File: config.mk
export PLATFORM = asap7
export DESIGN_NAME = fwd_hazard_ctrl_flat
export DESIGN_NICKNAME = d
export VERILOG_FILES = /design/src/rtl/cpu_types_pkg.sv /design/src/rtl/hazard_if.sv /design/src/rtl/fwd_sel.sv /design/src/rtl/fwd_hazard_ctrl.sv /design/src/flat_wrapper.sv
export SDC_FILE = /design/constraint.sdc
export NUM_CORES = 1
export LEC_CHECK = 0
export ABC_AREA = 1
export BUFFER_PORTS_ARGS = -buffer_cell BUFx2_ASAP7_75t_R
export CELL_PAD_IN_SITES_DETAIL_PLACEMENT = 0
export CELL_PAD_IN_SITES_GLOBAL_PLACEMENT = 1
export CORE_UTILIZATION = 30
export CORNER = TC
export CTS_CLUSTER_SIZE = 14
export DETAILED_ROUTE_END_ITERATION = 10
export PLACE_DENSITY = 0.87
export RECOVER_POWER = 50
export SYNTH_ARGS = -nofsm -noshare
export SYNTH_HDL_FRONTEND = slang
export SYNTH_SLANG_ARGS = --single-unit
File: constraint.sdc
# times in ps, capacitances in fF
create_clock -name CLK -period 210 [get_ports CLK]
set_input_delay 21 -clock CLK [delete_from_list [all_inputs] [get_ports CLK]]
set_output_delay 21 -clock CLK [all_outputs]
set_load 0.5 [all_outputs]
File: src/rtl/cpu_types_pkg.sv
// cpu_types_pkg: shared CPU types -- register index and hazard controller state.
`default_nettype none

package cpu_types_pkg;

  typedef logic [4:0] regbits_t;

  typedef enum logic [1:0] {
    IDLE     = 2'd0,
    LU_STALL = 2'd1,
    MEM_WAIT = 2'd2
  } hz_state_t;

endpackage

`default_nettype wire

File: src/rtl/hazard_if.sv
// hazard_if: bundle between pipeline datapath and fwd_hazard_ctrl (hi = controller side, tb = driver side).
`default_nettype none

interface hazard_if #(
  parameter int NSRC = 2
);
  import cpu_types_pkg::*;

  localparam int FW = $clog2(NSRC + 1);

  regbits_t               ex_rs;
  regbits_t               ex_rt;
  regbits_t               id_rs;
  regbits_t               id_rt;
  logic                   ex_dREN;
  regbits_t               ex_wsel;
  regbits_t [NSRC-1:0]    src_wsel;
  logic     [NSRC-1:0]    src_regwrite;
  logic                   mem_dREN;
  logic                   mem_dWEN;
  logic                   dhit;
  logic                   branch_taken;
  logic     [FW-1:0]      forwardA;
  logic     [FW-1:0]      forwardB;
  logic                   stall_if;
  logic                   stall_id;
  logic                   stall_ex;
  logic                   stall_mem;
  logic                   flush_id;
  logic                   flush_ex;
  logic     [31:0]        stall_cnt;

  modport hi (
    input  ex_rs, ex_rt, id_rs, id_rt, ex_dREN, ex_wsel, src_wsel, src_regwrite,
           mem_dREN, mem_dWEN, dhit, branch_taken,
    output forwardA, forwardB, stall_if, stall_id, stall_ex, stall_mem,
           flush_id, flush_ex, stall_cnt
  );

  modport tb (
    output ex_rs, ex_rt, id_rs, id_rt, ex_dREN, ex_wsel, src_wsel, src_regwrite,
           mem_dREN, mem_dWEN, dhit, branch_taken,
    input  forwardA, forwardB, stall_if, stall_id, stall_ex, stall_mem,
           flush_id, flush_ex, stall_cnt
  );

endinterface

`default_nettype wire

File: src/rtl/fwd_sel.sv
// fwd_sel: priority encoder picking the nearest writing stage whose destination matches rs.
`default_nettype none

module fwd_sel
  import cpu_types_pkg::*;
#(
  parameter int NSRC = 2
) (
  input  regbits_t                       rs,
  input  regbits_t [NSRC-1:0]            src_wsel,
  input  logic     [NSRC-1:0]            src_regwrite,
  output logic     [$clog2(NSRC+1)-1:0]  sel
);

  localparam int FW = $clog2(NSRC + 1);

  // Scan from the farthest stage down so the nearest match wins; r0 is never forwarded.
  always_comb begin
    sel = '0;
    for (int k = NSRC - 1; k >= 0; k--) begin
      if (src_regwrite[k] && (src_wsel[k] == rs) && (rs != '0)) begin
        sel = FW'(k + 1);
      end
    end
  end

endmodule

`default_nettype wire

File: src/rtl/fwd_hazard_ctrl.sv
// fwd_hazard_ctrl: operand forwarding select, load-use bubbles and D-cache miss stalls.
// Optional macro HAZARD_PERF_EN adds a saturating stall-cycle counter on stall_cnt.
`default_nettype none

module fwd_hazard_ctrl
  import cpu_types_pkg::*;
#(
  parameter int NSRC     = 2,
  parameter int LOAD_LAT = 1
) (
  input  logic   CLK,
  input  logic   nRST,
  hazard_if.hi   hif
);

  localparam int         FW        = $clog2(NSRC + 1);
  localparam logic [1:0] BCNT_INIT = 2'(LOAD_LAT - 1);

  hz_state_t     state;
  logic [1:0]    bcnt;
  logic          ret_lu;
  logic          miss;
  logic          lu;
  logic          hold_front;
  logic          hold_back;
  logic          fl_id;
  logic          fl_ex;
  logic [FW-1:0] fsel_a;
  logic [FW-1:0] fsel_b;

  fwd_sel #(.NSRC(NSRC)) u_fwd_a (
    .rs           (hif.ex_rs),
    .src_wsel     (hif.src_wsel),
    .src_regwrite (hif.src_regwrite),
    .sel          (fsel_a)
  );

  fwd_sel #(.NSRC(NSRC)) u_fwd_b (
    .rs           (hif.ex_rt),
    .src_wsel     (hif.src_wsel),
    .src_regwrite (hif.src_regwrite),
    .sel          (fsel_b)
  );

  assign miss = (hif.mem_dREN || hif.mem_dWEN) && !hif.dhit;
  assign lu   = hif.ex_dREN && (hif.ex_wsel != '0) &&
                ((hif.ex_wsel == hif.id_rs) || (hif.ex_wsel == hif.id_rt));

  // Mealy controls: a miss freezes the whole pipe; the dhit cycle in MEM_WAIT releases it.
  always_comb begin
    hold_front = 1'b0;
    hold_back  = 1'b0;
    fl_id      = 1'b0;
    fl_ex      = 1'b0;
    if (miss) begin
      hold_front = 1'b1;
      hold_back  = 1'b1;
    end else begin
      case (state)
        IDLE: begin
          if (hif.branch_taken) begin
            fl_id = 1'b1;
            fl_ex = 1'b1;
          end else if (lu) begin
            hold_front = 1'b1;
            fl_ex      = 1'b1;
          end
        end
        LU_STALL: begin
          if (hif.branch_taken) begin
            fl_id = 1'b1;
            fl_ex = 1'b1;
          end else begin
            hold_front = 1'b1;
            fl_ex      = 1'b1;
          end
        end
        default: ;
      endcase
    end
  end

  assign hif.stall_if  = nRST && hold_front;
  assign hif.stall_id  = nRST && hold_front;
  assign hif.stall_ex  = nRST && hold_back;
  assign hif.stall_mem = nRST && hold_back;
  assign hif.flush_id  = nRST && fl_id;
  assign hif.flush_ex  = nRST && fl_ex;
  assign hif.forwardA  = nRST ? fsel_a : '0;
  assign hif.forwardB  = nRST ? fsel_b : '0;

  always_ff @(posedge CLK) begin
    if (!nRST) begin
      state  <= IDLE;
      bcnt   <= 2'd0;
      ret_lu <= 1'b0;
    end else if (miss) begin
      state <= MEM_WAIT;
      if (state == LU_STALL) begin
        ret_lu <= 1'b1;
      end
    end else begin
      case (state)
        IDLE: begin
          if (!hif.branch_taken && lu && (LOAD_LAT > 1)) begin
            state <= LU_STALL;
            bcnt  <= BCNT_INIT;
          end
        end
        LU_STALL: begin
          if (hif.branch_taken) begin
            state <= IDLE;
            bcnt  <= 2'd0;
          end else begin
            bcnt <= bcnt - 2'd1;
            if (bcnt == 2'd1) begin
              state <= IDLE;
            end
          end
        end
        MEM_WAIT: begin
          state  <= ret_lu ? LU_STALL : IDLE;
          ret_lu <= 1'b0;
        end
        default: state <= IDLE;
      endcase
    end
  end

`ifdef HAZARD_PERF_EN
  logic [31:0] perf_cnt;

  always_ff @(posedge CLK) begin
    if (!nRST) begin
      perf_cnt <= 32'd0;
    end else if ((hold_front || hold_back) && (perf_cnt != 32'hFFFF_FFFF)) begin
      perf_cnt <= perf_cnt + 32'd1;
    end
  end

  assign hif.stall_cnt = perf_cnt;
`else
  assign hif.stall_cnt = 32'd0;
`endif

endmodule

`default_nettype wire

File: src/flat_wrapper.sv
// flat-port wrapper written by rule: the top's interface ports become plain ports
module fwd_hazard_ctrl_flat import cpu_types_pkg::*;
#(
  parameter int NSRC     = 2,
  parameter int LOAD_LAT = 1
)
  (CLK, nRST, hif_ex_rs, hif_ex_rt, hif_id_rs, hif_id_rt, hif_ex_dREN, hif_ex_wsel, hif_src_wsel, hif_src_regwrite, hif_mem_dREN, hif_mem_dWEN, hif_dhit, hif_branch_taken, hif_forwardA, hif_forwardB, hif_stall_if, hif_stall_id, hif_stall_ex, hif_stall_mem, hif_flush_id, hif_flush_ex, hif_stall_cnt);
  hazard_if #(.NSRC(NSRC)) hif_i ();
  input  logic CLK;
  input  logic nRST;
  input wire logic [$bits(hif_i.ex_rs)-1:0] hif_ex_rs;
  input wire logic [$bits(hif_i.ex_rt)-1:0] hif_ex_rt;
  input wire logic [$bits(hif_i.id_rs)-1:0] hif_id_rs;
  input wire logic [$bits(hif_i.id_rt)-1:0] hif_id_rt;
  input wire logic [$bits(hif_i.ex_dREN)-1:0] hif_ex_dREN;
  input wire logic [$bits(hif_i.ex_wsel)-1:0] hif_ex_wsel;
  input wire logic [$bits(hif_i.src_wsel)-1:0] hif_src_wsel;
  input wire logic [$bits(hif_i.src_regwrite)-1:0] hif_src_regwrite;
  input wire logic [$bits(hif_i.mem_dREN)-1:0] hif_mem_dREN;
  input wire logic [$bits(hif_i.mem_dWEN)-1:0] hif_mem_dWEN;
  input wire logic [$bits(hif_i.dhit)-1:0] hif_dhit;
  input wire logic [$bits(hif_i.branch_taken)-1:0] hif_branch_taken;
  output wire logic [$bits(hif_i.forwardA)-1:0] hif_forwardA;
  output wire logic [$bits(hif_i.forwardB)-1:0] hif_forwardB;
  output wire logic [$bits(hif_i.stall_if)-1:0] hif_stall_if;
  output wire logic [$bits(hif_i.stall_id)-1:0] hif_stall_id;
  output wire logic [$bits(hif_i.stall_ex)-1:0] hif_stall_ex;
  output wire logic [$bits(hif_i.stall_mem)-1:0] hif_stall_mem;
  output wire logic [$bits(hif_i.flush_id)-1:0] hif_flush_id;
  output wire logic [$bits(hif_i.flush_ex)-1:0] hif_flush_ex;
  output wire logic [$bits(hif_i.stall_cnt)-1:0] hif_stall_cnt;
  assign hif_i.ex_rs = hif_ex_rs;
  assign hif_i.ex_rt = hif_ex_rt;
  assign hif_i.id_rs = hif_id_rs;
  assign hif_i.id_rt = hif_id_rt;
  assign hif_i.ex_dREN = hif_ex_dREN;
  assign hif_i.ex_wsel = hif_ex_wsel;
  assign hif_i.src_wsel = hif_src_wsel;
  assign hif_i.src_regwrite = hif_src_regwrite;
  assign hif_i.mem_dREN = hif_mem_dREN;
  assign hif_i.mem_dWEN = hif_mem_dWEN;
  assign hif_i.dhit = hif_dhit;
  assign hif_i.branch_taken = hif_branch_taken;
  assign hif_forwardA = hif_i.forwardA;
  assign hif_forwardB = hif_i.forwardB;
  assign hif_stall_if = hif_i.stall_if;
  assign hif_stall_id = hif_i.stall_id;
  assign hif_stall_ex = hif_i.stall_ex;
  assign hif_stall_mem = hif_i.stall_mem;
  assign hif_flush_id = hif_i.flush_id;
  assign hif_flush_ex = hif_i.flush_ex;
  assign hif_stall_cnt = hif_i.stall_cnt;
  fwd_hazard_ctrl #(.NSRC(NSRC), .LOAD_LAT(LOAD_LAT)) u_core (.CLK(CLK), .nRST(nRST), .hif(hif_i));
endmodule
File: asap7_excerpts/config.mk
# Some lines of asap7/config.mk
# A value set with ?= is a default, which the design's own settings replace.
export DONT_USE_CELLS          = *x1p*_ASAP7* *xp*_ASAP7*
export DONT_USE_CELLS          += SDF* ICG*
export IO_PLACER_H             ?= M4
export IO_PLACER_V             ?= M5
export MIN_ROUTING_LAYER       ?= M2
export MIN_CLK_ROUTING_LAYER   ?= M4
export MAX_ROUTING_LAYER       ?= M7
File: asap7_excerpts/tech.lef
# Some lines of asap7/lef/asap7_tech_1x_201209.lef
LAYER M1
  TYPE ROUTING ;
  DIRECTION VERTICAL ;
  PITCH 0.036 ;
  WIDTH 0.018 ;
END M1
LAYER M2
  TYPE ROUTING ;
  DIRECTION HORIZONTAL ;
  WIDTH 0.018 ;
  PITCH 0.045 0.036 ;
END M2
LAYER M3
  TYPE ROUTING ;
  DIRECTION VERTICAL ;
  PITCH 0.036 ;
  WIDTH 0.018 ;
END M3
LAYER M4
  TYPE ROUTING ;
  DIRECTION HORIZONTAL ;
  PITCH 0.048 ;
  WIDTH 0.024 ;
END M4
LAYER M5
  TYPE ROUTING ;
  DIRECTION VERTICAL ;
  PITCH 0.048 ;
  WIDTH 0.024 ;
END M5
LAYER M6
  TYPE ROUTING ;
  DIRECTION HORIZONTAL ;
  PITCH 0.064 ;
  WIDTH 0.032 ;
END M6
LAYER M7
  TYPE ROUTING ;
  DIRECTION VERTICAL ;
  PITCH 0.064 ;
  WIDTH 0.032 ;
  TYPE ROUTING ;
  DIRECTION VERTICAL ;
END M7
# Some lines of asap7/lef/asap7sc7p5t_28_R_1x_220121a.lef
SITE asap7sc7p5t
  CLASS CORE ;
  SIZE 0.054 BY 0.270 ;
END asap7sc7p5t
File: asap7_excerpts/setRC.tcl
# Some lines of asap7/setRC.tcl
# Resistance in kohm and capacitance in fF, per um of wire. Final timing uses extracted values instead.
set_layer_rc -layer M2 -resistance 4.62311E-02 -capacitance 1.84542E-01
set_layer_rc -layer M3 -resistance 3.63251E-02 -capacitance 1.53955E-01
set_layer_rc -layer M4 -resistance 2.03083E-02 -capacitance 1.89434E-01
set_layer_rc -layer M5 -resistance 1.93005E-02 -capacitance 1.71593E-01
set_layer_rc -layer M6 -resistance 1.18619E-02 -capacitance 1.76146E-01
set_layer_rc -layer M7 -resistance 1.25311E-02 -capacitance 1.47030E-01
set_wire_rc -signal -resistance 3.23151E-02 -capacitance 1.73323E-01
set_wire_rc -clock -resistance 5.13971E-02 -capacitance 1.44549E-01
File: asap7_excerpts/cells.lib
/* Excerpt of the cell library that the flow read, with its values unchanged. Cells: for some kinds
   of gate, the type with the most instances after synthesis of run 1. Some cells of the worst setup
   path after layout of run 1 are included. Delay tables are given for some arcs of that path. Units
   and nominal conditions, the same in each file, are given once. Everything else is left out. */
/* asap7/lib/NLDM/asap7sc7p5t_INVBUF_RVT_TT_nldm_220122.lib.gz */
library (asap7sc7p5t_INVBUF_RVT_TT_nldm_211120) {
  delay_model : table_lookup;
  capacitive_load_unit (1,ff);
  leakage_power_unit : "1pW";
  time_unit : "1ps";
  voltage_unit : "1V";
  input_threshold_pct_fall : 50;
  input_threshold_pct_rise : 50;
  nom_temperature : 25;
  nom_voltage : 0.7;
  output_threshold_pct_fall : 50;
  output_threshold_pct_rise : 50;
  slew_lower_threshold_pct_fall : 10;
  slew_lower_threshold_pct_rise : 10;
  slew_upper_threshold_pct_fall : 90;
  slew_upper_threshold_pct_rise : 90;
  operating_conditions (PVT_0P7V_25C) {
    process : 1;
    temperature : 25;
    voltage : 0.7;
  }
  lu_table_template (delay_template_7x7_x1) {
    variable_1 : input_net_transition;
    variable_2 : total_output_net_capacitance;
  }
  cell (BUFx2_ASAP7_75t_R) {
    area : 0.0729;
    leakage_power () {
      value : 136.426;
    }
    pin (Y) {
      direction : output;
      function : "A";
    }
    pin (A) {
      direction : input;
      capacitance : 0.534279;
    }
  }
  cell (BUFx3_ASAP7_75t_R) {
    area : 0.08748;
    pin (Y) {
      direction : output;
      function : "A";
      timing () {
        related_pin : "A";
        timing_sense : positive_unate;
        timing_type : combinational;
        cell_rise (delay_template_7x7_x1) {
          index_1 ("5, 10, 20, 40, 80, 160, 320");
          index_2 ("1.44, 2.88, 5.76, 11.52, 23.04, 46.08, 92.16");
          values ( \
            "15.3359, 17.743, 21.9643, 29.8402, 45.2127, 75.7325, 136.685", \
            "17.108, 19.5031, 23.7218, 31.6066, 46.9681, 77.5072, 138.462", \
            "20.3993, 22.7706, 26.961, 34.7612, 50.1283, 80.6707, 141.619", \
            "25.6271, 28.069, 32.3295, 40.228, 55.5787, 85.9752, 146.954", \
            "32.6833, 35.2581, 39.5581, 47.4627, 62.842, 93.3083, 154.336", \
            "41.9449, 44.8229, 49.3642, 57.2867, 72.6131, 103.187, 164.469", \
            "53.6869, 56.99, 62.0785, 70.2437, 85.4655, 115.86, 176.886" \
          );
        }
      }
    }
    pin (A) {
      direction : input;
      capacitance : 0.62959;
    }
  }
  cell (INVx1_ASAP7_75t_R) {
    area : 0.04374;
    leakage_power () {
      value : 51.1588;
    }
    pin (Y) {
      direction : output;
      function : "!A";
    }
    pin (A) {
      direction : input;
      capacitance : 0.619928;
    }
  }
  cell (INVx2_ASAP7_75t_R) {
    area : 0.05832;
    pin (Y) {
      direction : output;
      function : "!A";
      timing () {
        related_pin : "A";
        timing_sense : negative_unate;
        timing_type : combinational;
        cell_fall (delay_template_7x7_x1) {
          index_1 ("5, 10, 20, 40, 80, 160, 320");
          index_2 ("1.44, 2.88, 5.76, 11.52, 23.04, 46.08, 92.16");
          values ( \
            "5.72438, 8.12161, 12.8499, 22.1735, 40.862, 78.2716, 153.012", \
            "7.30973, 9.83937, 14.5092, 23.8839, 42.5137, 79.938, 154.639", \
            "9.59509, 12.9774, 18.1067, 27.4291, 46.1422, 83.5147, 158.124", \
            "12.5998, 17.2747, 24.2315, 34.7631, 53.3924, 90.5851, 165.239", \
            "16.4394, 22.9061, 32.6405, 46.77, 67.9027, 104.956, 179.416", \
            "21.1929, 30.1373, 43.4081, 62.7872, 91.71, 134.283, 208.809", \
            "26.7563, 38.9331, 57.5861, 84.5454, 124.127, 182.486, 267.653" \
          );
        }
      }
    }
    pin (A) {
      direction : input;
      capacitance : 1.19281;
    }
  }
}
/* asap7/lib/NLDM/asap7sc7p5t_SEQ_RVT_TT_nldm_220123.lib */
library (asap7sc7p5t_SEQ_RVT_TT_nldm_220123) {
  lu_table_template (delay_template_7x7) {
    variable_1 : input_net_transition;
    variable_2 : total_output_net_capacitance;
  }
  cell (DFFHQNx1_ASAP7_75t_R) {
    area : 0.2916;
    pin (QN) {
      direction : output;
      function : "IQN";
      timing () {
        related_pin : "CLK";
        timing_sense : non_unate;
        timing_type : rising_edge;
        cell_rise (delay_template_7x7) {
          index_1 ("5, 10, 20, 40, 80, 160, 320");
          index_2 ("0.72, 1.44, 2.88, 5.76, 11.52, 23.04, 46.08");
          values ( \
            "46.8856, 51.7585, 59.6949, 73.0025, 96.6372, 142.289, 233.065", \
            "48.6113, 53.4897, 61.4278, 74.7336, 98.3684, 144.016, 234.801", \
            "51.8696, 56.7494, 64.6866, 77.9935, 101.628, 147.28, 238.056", \
            "57.2704, 62.1524, 70.0953, 83.3979, 107.046, 152.682, 243.462", \
            "64.7174, 69.5804, 77.5282, 90.8352, 114.478, 160.117, 250.894", \
            "74.8327, 79.7006, 87.6505, 100.964, 124.6, 170.263, 261.046", \
            "88.0252, 92.9301, 100.866, 114.184, 137.832, 183.475, 274.383" \
          );
        }
      }
    }
    pin (CLK) {
      direction : input;
      capacitance : 0.474736;
    }
    pin (D) {
      direction : input;
      capacitance : 0.558822;
    }
    ff (IQN,IQNN) {
      clocked_on : "CLK";
      next_state : "!D";
    }
  }
}
/* asap7/lib/NLDM/asap7sc7p5t_SIMPLE_RVT_TT_nldm_211120.lib.gz */
library (asap7sc7p5t_SIMPLE_RVT_TT_nldm_211120) {
  cell (XOR2x2_ASAP7_75t_R) {
    area : 0.16038;
    leakage_power () {
      value : 239.295;
    }
    pin (Y) {
      direction : output;
      function : "(A * !B) + (!A * B)";
    }
    pin (A) {
      direction : input;
      capacitance : 0.920837;
    }
    pin (B) {
      direction : input;
      capacitance : 0.972031;
    }
  }
}
* Cells and area after synthesis of run 1, for the excerpt's cell types *
cells by type
  library cell                   count  area of all instances (µm²)
  BUFx2                          34     2.479
  XOR2x2                         16     2.566
  INVx1                          15     0.656
  DFFHQNx1                       5      1.458
  INVx2                          2      0.117
  BUFx3                          1      0.087
  types not in the excerpt (24)  70     7.873
  total                          143    15.236

* Cell delays on the worst setup path of the routed design of run 1 *
Loads are pin plus wire capacitance. Wire resistance can move a delay away from a plain table lookup.

start of the path
  path type = register -> output
  launch clock arrival = 36.8 ps

arc by arc
  library cell  timing arc  edge in and out  input wire delay (ps)  input slew (ps)  fanout  load (fF)  arc delay (ps)  arrival at the output (ps)
  DFFHQNx1      CLK to QN   rise to rise     0.0                    14.7             2       2.08       58.5            95.3
  INVx2         A to Y      rise to fall     0.1                    30.7             4       3.02       15.5            110.9
  OR3x1         A to Y      fall to fall     0.2                    17.4             2       2.25       35.8            146.9
  AOI21x1       B to Y      fall to rise     0.2                    23.0             1       0.81       15.9            162.9
  BUFx3         A to Y      rise to rise     0.1                    17.4             1       0.82       18.5            181.5

at the end point
  arrival time = 181.6 ps
  required time = 189.0 ps
  slack = 7.4 ps

==> impl_metrics.yaml, run 1 <==
synth:
  synth-seq-cells: 5
  yosysUniqueCellTypes: 30
  ys.flop_type: "DFFHQNx1"
  ys_async_sr_fraction: 0
  netlist_area_sq_um: 15.2
  yosys.area.top_type_share: 0.168
  yosys_warnings: 1
  synth_top_cells_by_area: "XOR2x2 (17%), BUFx2 (16%), DFFHQNx1 (9.6%)"
  synthCells: 143
  synth_top_area_cell: "XOR2x2"
  synth-seq-area-share: 0.0957
  syn_avg_cell_area_sq_um: 0.107
placed_design:
  port_buffers: 53
  dp_hpwl_um: 309
  gp_congestion: 0.508
  pre_cts_ws_ps: 17.2
worst_setup_path:
  arrival_ps: 182
  critPathMaxFanout: 4
  path_class: "reg2out"
  critPathRequiredTime_ps: 189
  cp-startpoint: "u_core.state[1]"
  r2r_start: "u_core.state[0]"
  crit_path_start_kind: "flip-flop"
  crit_path_end_kind: "output port"
global_routing:
  grt_pass1_vias: 1395
  grtUsageTotal: 0.0502
  grt_pass1_wl_um: 539
  grt_max_degree: 10
  grt-ovfl-total: 0
floorplan:
  die_y_um: 9.13
  rows: 26
  coreArea_sq_um: 49.7
  io_pins: 86
  dieArea_sq_um: 83.3
  initial_core_util: 0.307
  dieWidth_um: 9.13
detailed_routing:
  ant_nets: 0
  wirelength_um: 329
  post_drt_wl_per_cell_um: 1.32
  drtPass1Iterations: 2
  first_iter_violations: 13
  route.detailed.drc: 0
  route.vias.total: 1238
  vias_per_cell: 4.95
job:
  maxCapViolations: 0
timing:
  fin_crit_ps: 203
  finalCritPeriodShare: 0.965
  worst_pin_slew_ps: 46.2
  finalMaxSlewViolations: 0
  setup_tns_ps: 0
  hold_viol_final: 0
  fmax_mhz: 4940
  setup_viol: 0
  worst_slack_ps: 7.41
  rsz0062_at_grt: "yes"
  finalClockSkew_ps: 2.47
  slew-limit-headroom: 0.856
  hold_slack_ps: 16.1
worst_hold_path:
  min_path_type: "in2reg"
  worstHoldStart: "nRST"
final_layout:
  area_delta_synth_final_pct: 31.4
  final_layout_size_suffix_gt1_frac: 0.470
  most-common-layout-cells: "BUFx2 (56), TIELOx1 (32), XOR2x2 (16)"
  nNetsFinal: 243
  layout_commonest_cell: "BUFx2"
  n_antenna_cell: 0
  final_core_util: 0.403
status:
  status: "complete, no violations"
clocking:
  htree_levels: 1
  cts_hold_buf: 0
  clockBufferDepth: 2
  cts_root_buf: "BUFx2"
  cts.sink_count: 5
  cts_buffers: 3
  cts_tree: "built"
  clkLatencyLatePin_ps: 37
  clk_pin_slew_ps: 15
pwr:
  p_leak_nw: 14.5
  total_power_mw: 0.144
  p_per_area_mw_per_mm2: 7200
  vdd_ir_drop_max_mv: 1.88
## report_power, final
group | switching [mW] | internal, mW
combinational | 0.0309 | 0.0369
clock | 0.0132 | 0.0344
sequential | 0.000243 | 0.0286
## logic make-up (layout without fill, tap and decap cells)
logic type             count (synthesis)  after routing  synth area share
buffers and inverters                 52             76             0.219
XOR/XNOR                              22             22             0.232
flip-flops                             5              5            0.0957
AND/OR/NAND/NOR                       38             38             0.248
AO/OA/AOI/OAI                         25             25             0.203
other                                  1             32           0.00287
## sequential cells by signal, summed over array words and instances, names as in the netlist
register and cells:
u_core.bcnt 2, u_core.ret_lu 1, u_core.state 2
## stage by stage
stage / instances / instance area, sq um
floorplan: 174 / 16.6
global placement: 245 / 19.5
detailed placement: 245 / 19.5
CTS: 251 / 20.1
global route: 250 / 20.0
finish: 250 / 20.0
## worst max-delay path, cell delays in order (launching register included)
cell and delay [ps]:
DFFHQNx1 59, INVx2 15, OR3x1 36, AOI21x1 16, BUFx3 19
## final timing paths
| check | to | cells after the start | slack, ps |
|---|---|---|---|
| worst max register to register | u_core.bcnt[1] | 5 | 35 |
| worst min register to register | u_core.state[0] | 2 | 68 |
| worst min-delay path | u_core.ret_lu | 2 | 16 |
| worst max-delay path | hif_flush_ex | 4 | 7 |
## synth_stat cells, types with 4 or more instances
| library cell | n |
|---|---|
| XOR2x2 | 16 |
| NOR2x1 | 12 |
| OAI21x1 | 5 |
| BUFx2 | 34 |
| DFFHQNx1 | 5 |
| NAND2x1 | 6 |
| INVx1 | 15 |
| XNOR2x2 | 6 |
| AO21x1 | 4 |
| OR3x1 | 4 |
| AOI21x1 | 4 |
## layer usage
metal	track usage	wire length, um	vias up
M4	0.0402	42	56
M7	0	0	-
M6	0	0	0
M1	-	-	513
M3	0.0979	145	93
M5	0.0320	38	0
M2	0.0780	103	576
## timing repair
item	in CTS	in global routing
resized for setup	0	2
setup buffers	2	0
pin swaps	0	2
setup endpoints to repair	4	4
## area by class of cell
cell class	count	area, sq um
clock buffer	4	0.423
fill	287	29.6
inverter	17	0.787
multi-input combinational	85	10.4
sequential	5	1.46
tap	52	1.52
tie	32	1.40
timing repair buffer	55	4.04
Note: power is estimated with default switching activity, not from simulation.
==> inputs of run 2 (changes only) <==
--- a/config.mk
+++ b/config.mk
@@ -15,6 +15,7 @@
 export DETAILED_ROUTE_END_ITERATION = 10
 export PLACE_DENSITY = 0.87
 export RECOVER_POWER = 50
+export SETUP_SLACK_MARGIN = 30.0
 export SYNTH_ARGS = -nofsm -noshare
 export SYNTH_HDL_FRONTEND = slang
 export SYNTH_SLANG_ARGS = --single-unit
==> impl_metrics.yaml, run 2 (same netlist as run 1, synthesis figures left out) <==
status:
  status: "complete, no violations"
floorplan:
  initial_core_util: 0.307
  io_pins: 86
  dieArea_sq_um: 83.3
  rows: 26
  die_y_um: 9.13
  coreArea_sq_um: 49.7
  dieWidth_um: 9.13
global_routing:
  grt_pass1_wl_um: 550
  grt-ovfl-total: 0
  grtUsageTotal: 0.0511
  grt_max_degree: 10
  grt_pass1_vias: 1396
final_layout:
  nNetsFinal: 247
  area_delta_synth_final_pct: 39.0
  final_area_sq_um: 21.2
  layout_commonest_cell: "BUFx2"
  fill_cells: 269
  most-common-layout-cells: "BUFx2 (38), TIELOx1 (32), XOR2x2 (16), BUFx3 (16)"
  reg.largest.list: "u_core.bcnt: 2 flops, u_core.state: 2 flops, u_core.ret_lu: 1 flops"
  final_layout_size_suffix_gt1_frac: 0.490
  n_antenna_cell: 0
job:
  maxCapViolations: 0
clocking:
  clkLatencyLatePin_ps: 37
  cts_root_buf: "BUFx2"
  clk_pin_slew_ps: 15
  htree_levels: 1
  cts.sink_count: 5
  cts_hold_buf: 0
  cts_tree: "built"
  clockBufferDepth: 2
  cts_buffers: 3
timing:
  finalMaxSlewViolations: 0
  setup_tns_ps: 0
  slew-limit-headroom: 0.857
  setup_viol: 0
  fmax_mhz: 4970
  finalClockSkew_ps: 2.47
  hold_viol_final: 0
  fin_crit_ps: 201
  finalCritPeriodShare: 0.959
  rsz0062_at_grt: "yes"
  worst_pin_slew_ps: 45.8
placed_design:
  placed_cell_area_sq_um: 19.5
  dp_hpwl_um: 309
  port_buffers: 53
  gp_congestion: 0.508
worst_setup_path:
  critPathRequiredTime_ps: 189
  crit_path_end_kind: "output port"
  cp_slowest_cell: "DFFHQNx1"
  critPathMaxFanout: 3
  critPathTopFamily: "buffers and inverters"
  crit_path_start_kind: "flip-flop"
  crit_top_cell: "BUFx3"
  timing.critical_path.buf_inv: 3
  worstPathCellList: "INVx1, BUFx3, AOI21x1, OAI21x1, BUFx3"
  r2r_start: "u_core.state[1]"
  path_class: "reg2out"
  ff2ff_setup_slack_ps: 28
  r2r_end: "u_core.bcnt[0]"
  max_stage_delay_ps: 55
  reg2regPathDepth: 5
  arrival_ps: 180
pwr:
  vdd_ir_drop_max_mv: 1.85
  p_per_area_mw_per_mm2: 7090
  p_leak_nw: 16.8
detailed_routing:
  post_drt_wl_per_cell_um: 1.32
  route.vias.total: 1284
  route.detailed.drc: 0
  vias_per_cell: 5.06
  ant_nets: 0
  wirelength_um: 336
  drtPass1Iterations: 2
  first_iter_violations: 6
worst_hold_path:
  worstHoldStart: "nRST"
  whs_endpoint: "u_core.ret_lu"
  min_path_type: "in2reg"
  worstHoldPathCells: 2
## run 2: changes by cell type in the layout (fill, tap and decap cells not counted), sizes merged
cell	previous run	this run
BUF	59	63
## run 2: area by class of cell
class	count	area [sq um]	area share
multi-input combinational	85	10.4	0.491
timing repair buffer	59	5.18	0.244
tap	52	1.52	0.0716
sequential	5	1.46	0.0688
tie	32	1.40	0.0661
inverter	17	0.816	0.0385
clock buffer	4	0.423	0.0200
## run 2: worst max path at each step
stage                                 to  slack (ps)  depth (start not counted)            start
after CTS                   hif_stall_if           9                          5  u_core.state[0]
final                       hif_stall_id           9                          5  u_core.state[0]
after detailed placement    hif_stall_if          17                          8   hif_ex_wsel[4]
after floorplan           u_core.bcnt[1]          32                          5  u_core.state[0]
after global routing        hif_stall_if         0.1                          5  u_core.state[0]
after global placement      hif_stall_if          18                          8   hif_ex_wsel[4]
## run 2: worst register-to-register path, stage delays in order (launching register included)
cell      delay (ps)
DFFHQNx1          55
INVx1             17
BUFx3             22
OR3x1             35
NAND2x1           14
AND3x2            29
## run 2: layer usage
layer  up-vias  track usage  wire length (um)
M1         521            -                 -
M2         611       0.0823               104
M3          96       0.0993               153
M4          56       0.0393                41
M5           0       0.0310                36
M6           0            0                 0
M7           -            0                 0
## run 2: where the power goes
part	internal, mW	switching [mW]
clock network	0.0344	0.0133
registers	0.0286	0.000161
logic	0.0422	0.0316
total	0.105	0.0451
## run 2: per-stage QoR
stage	hold slack [ps]	instances	power, mW	setup WS, ps	utilization
after global routing	8.35	254	0.156	0.104	0.427
after global placement	56.4	245	0.0966	18.0	0.393
final	9.21	254	0.150	8.65	0.427
after floorplan	47.4	174	0.0821	31.9	-
after detailed placement	57.4	245	0.0967	17.2	0.393
after CTS	15.2	254	0.148	8.56	0.416
## run 2: timing repair
action | 4_1_cts | 5_1_grt
setup buffers | 5 | 0
pin swaps | 10 | 13
endpoints found under the setup margin | 7 | 8
endpoints found under the hold margin | 0 | 0
gates resized for setup | 18 | 19
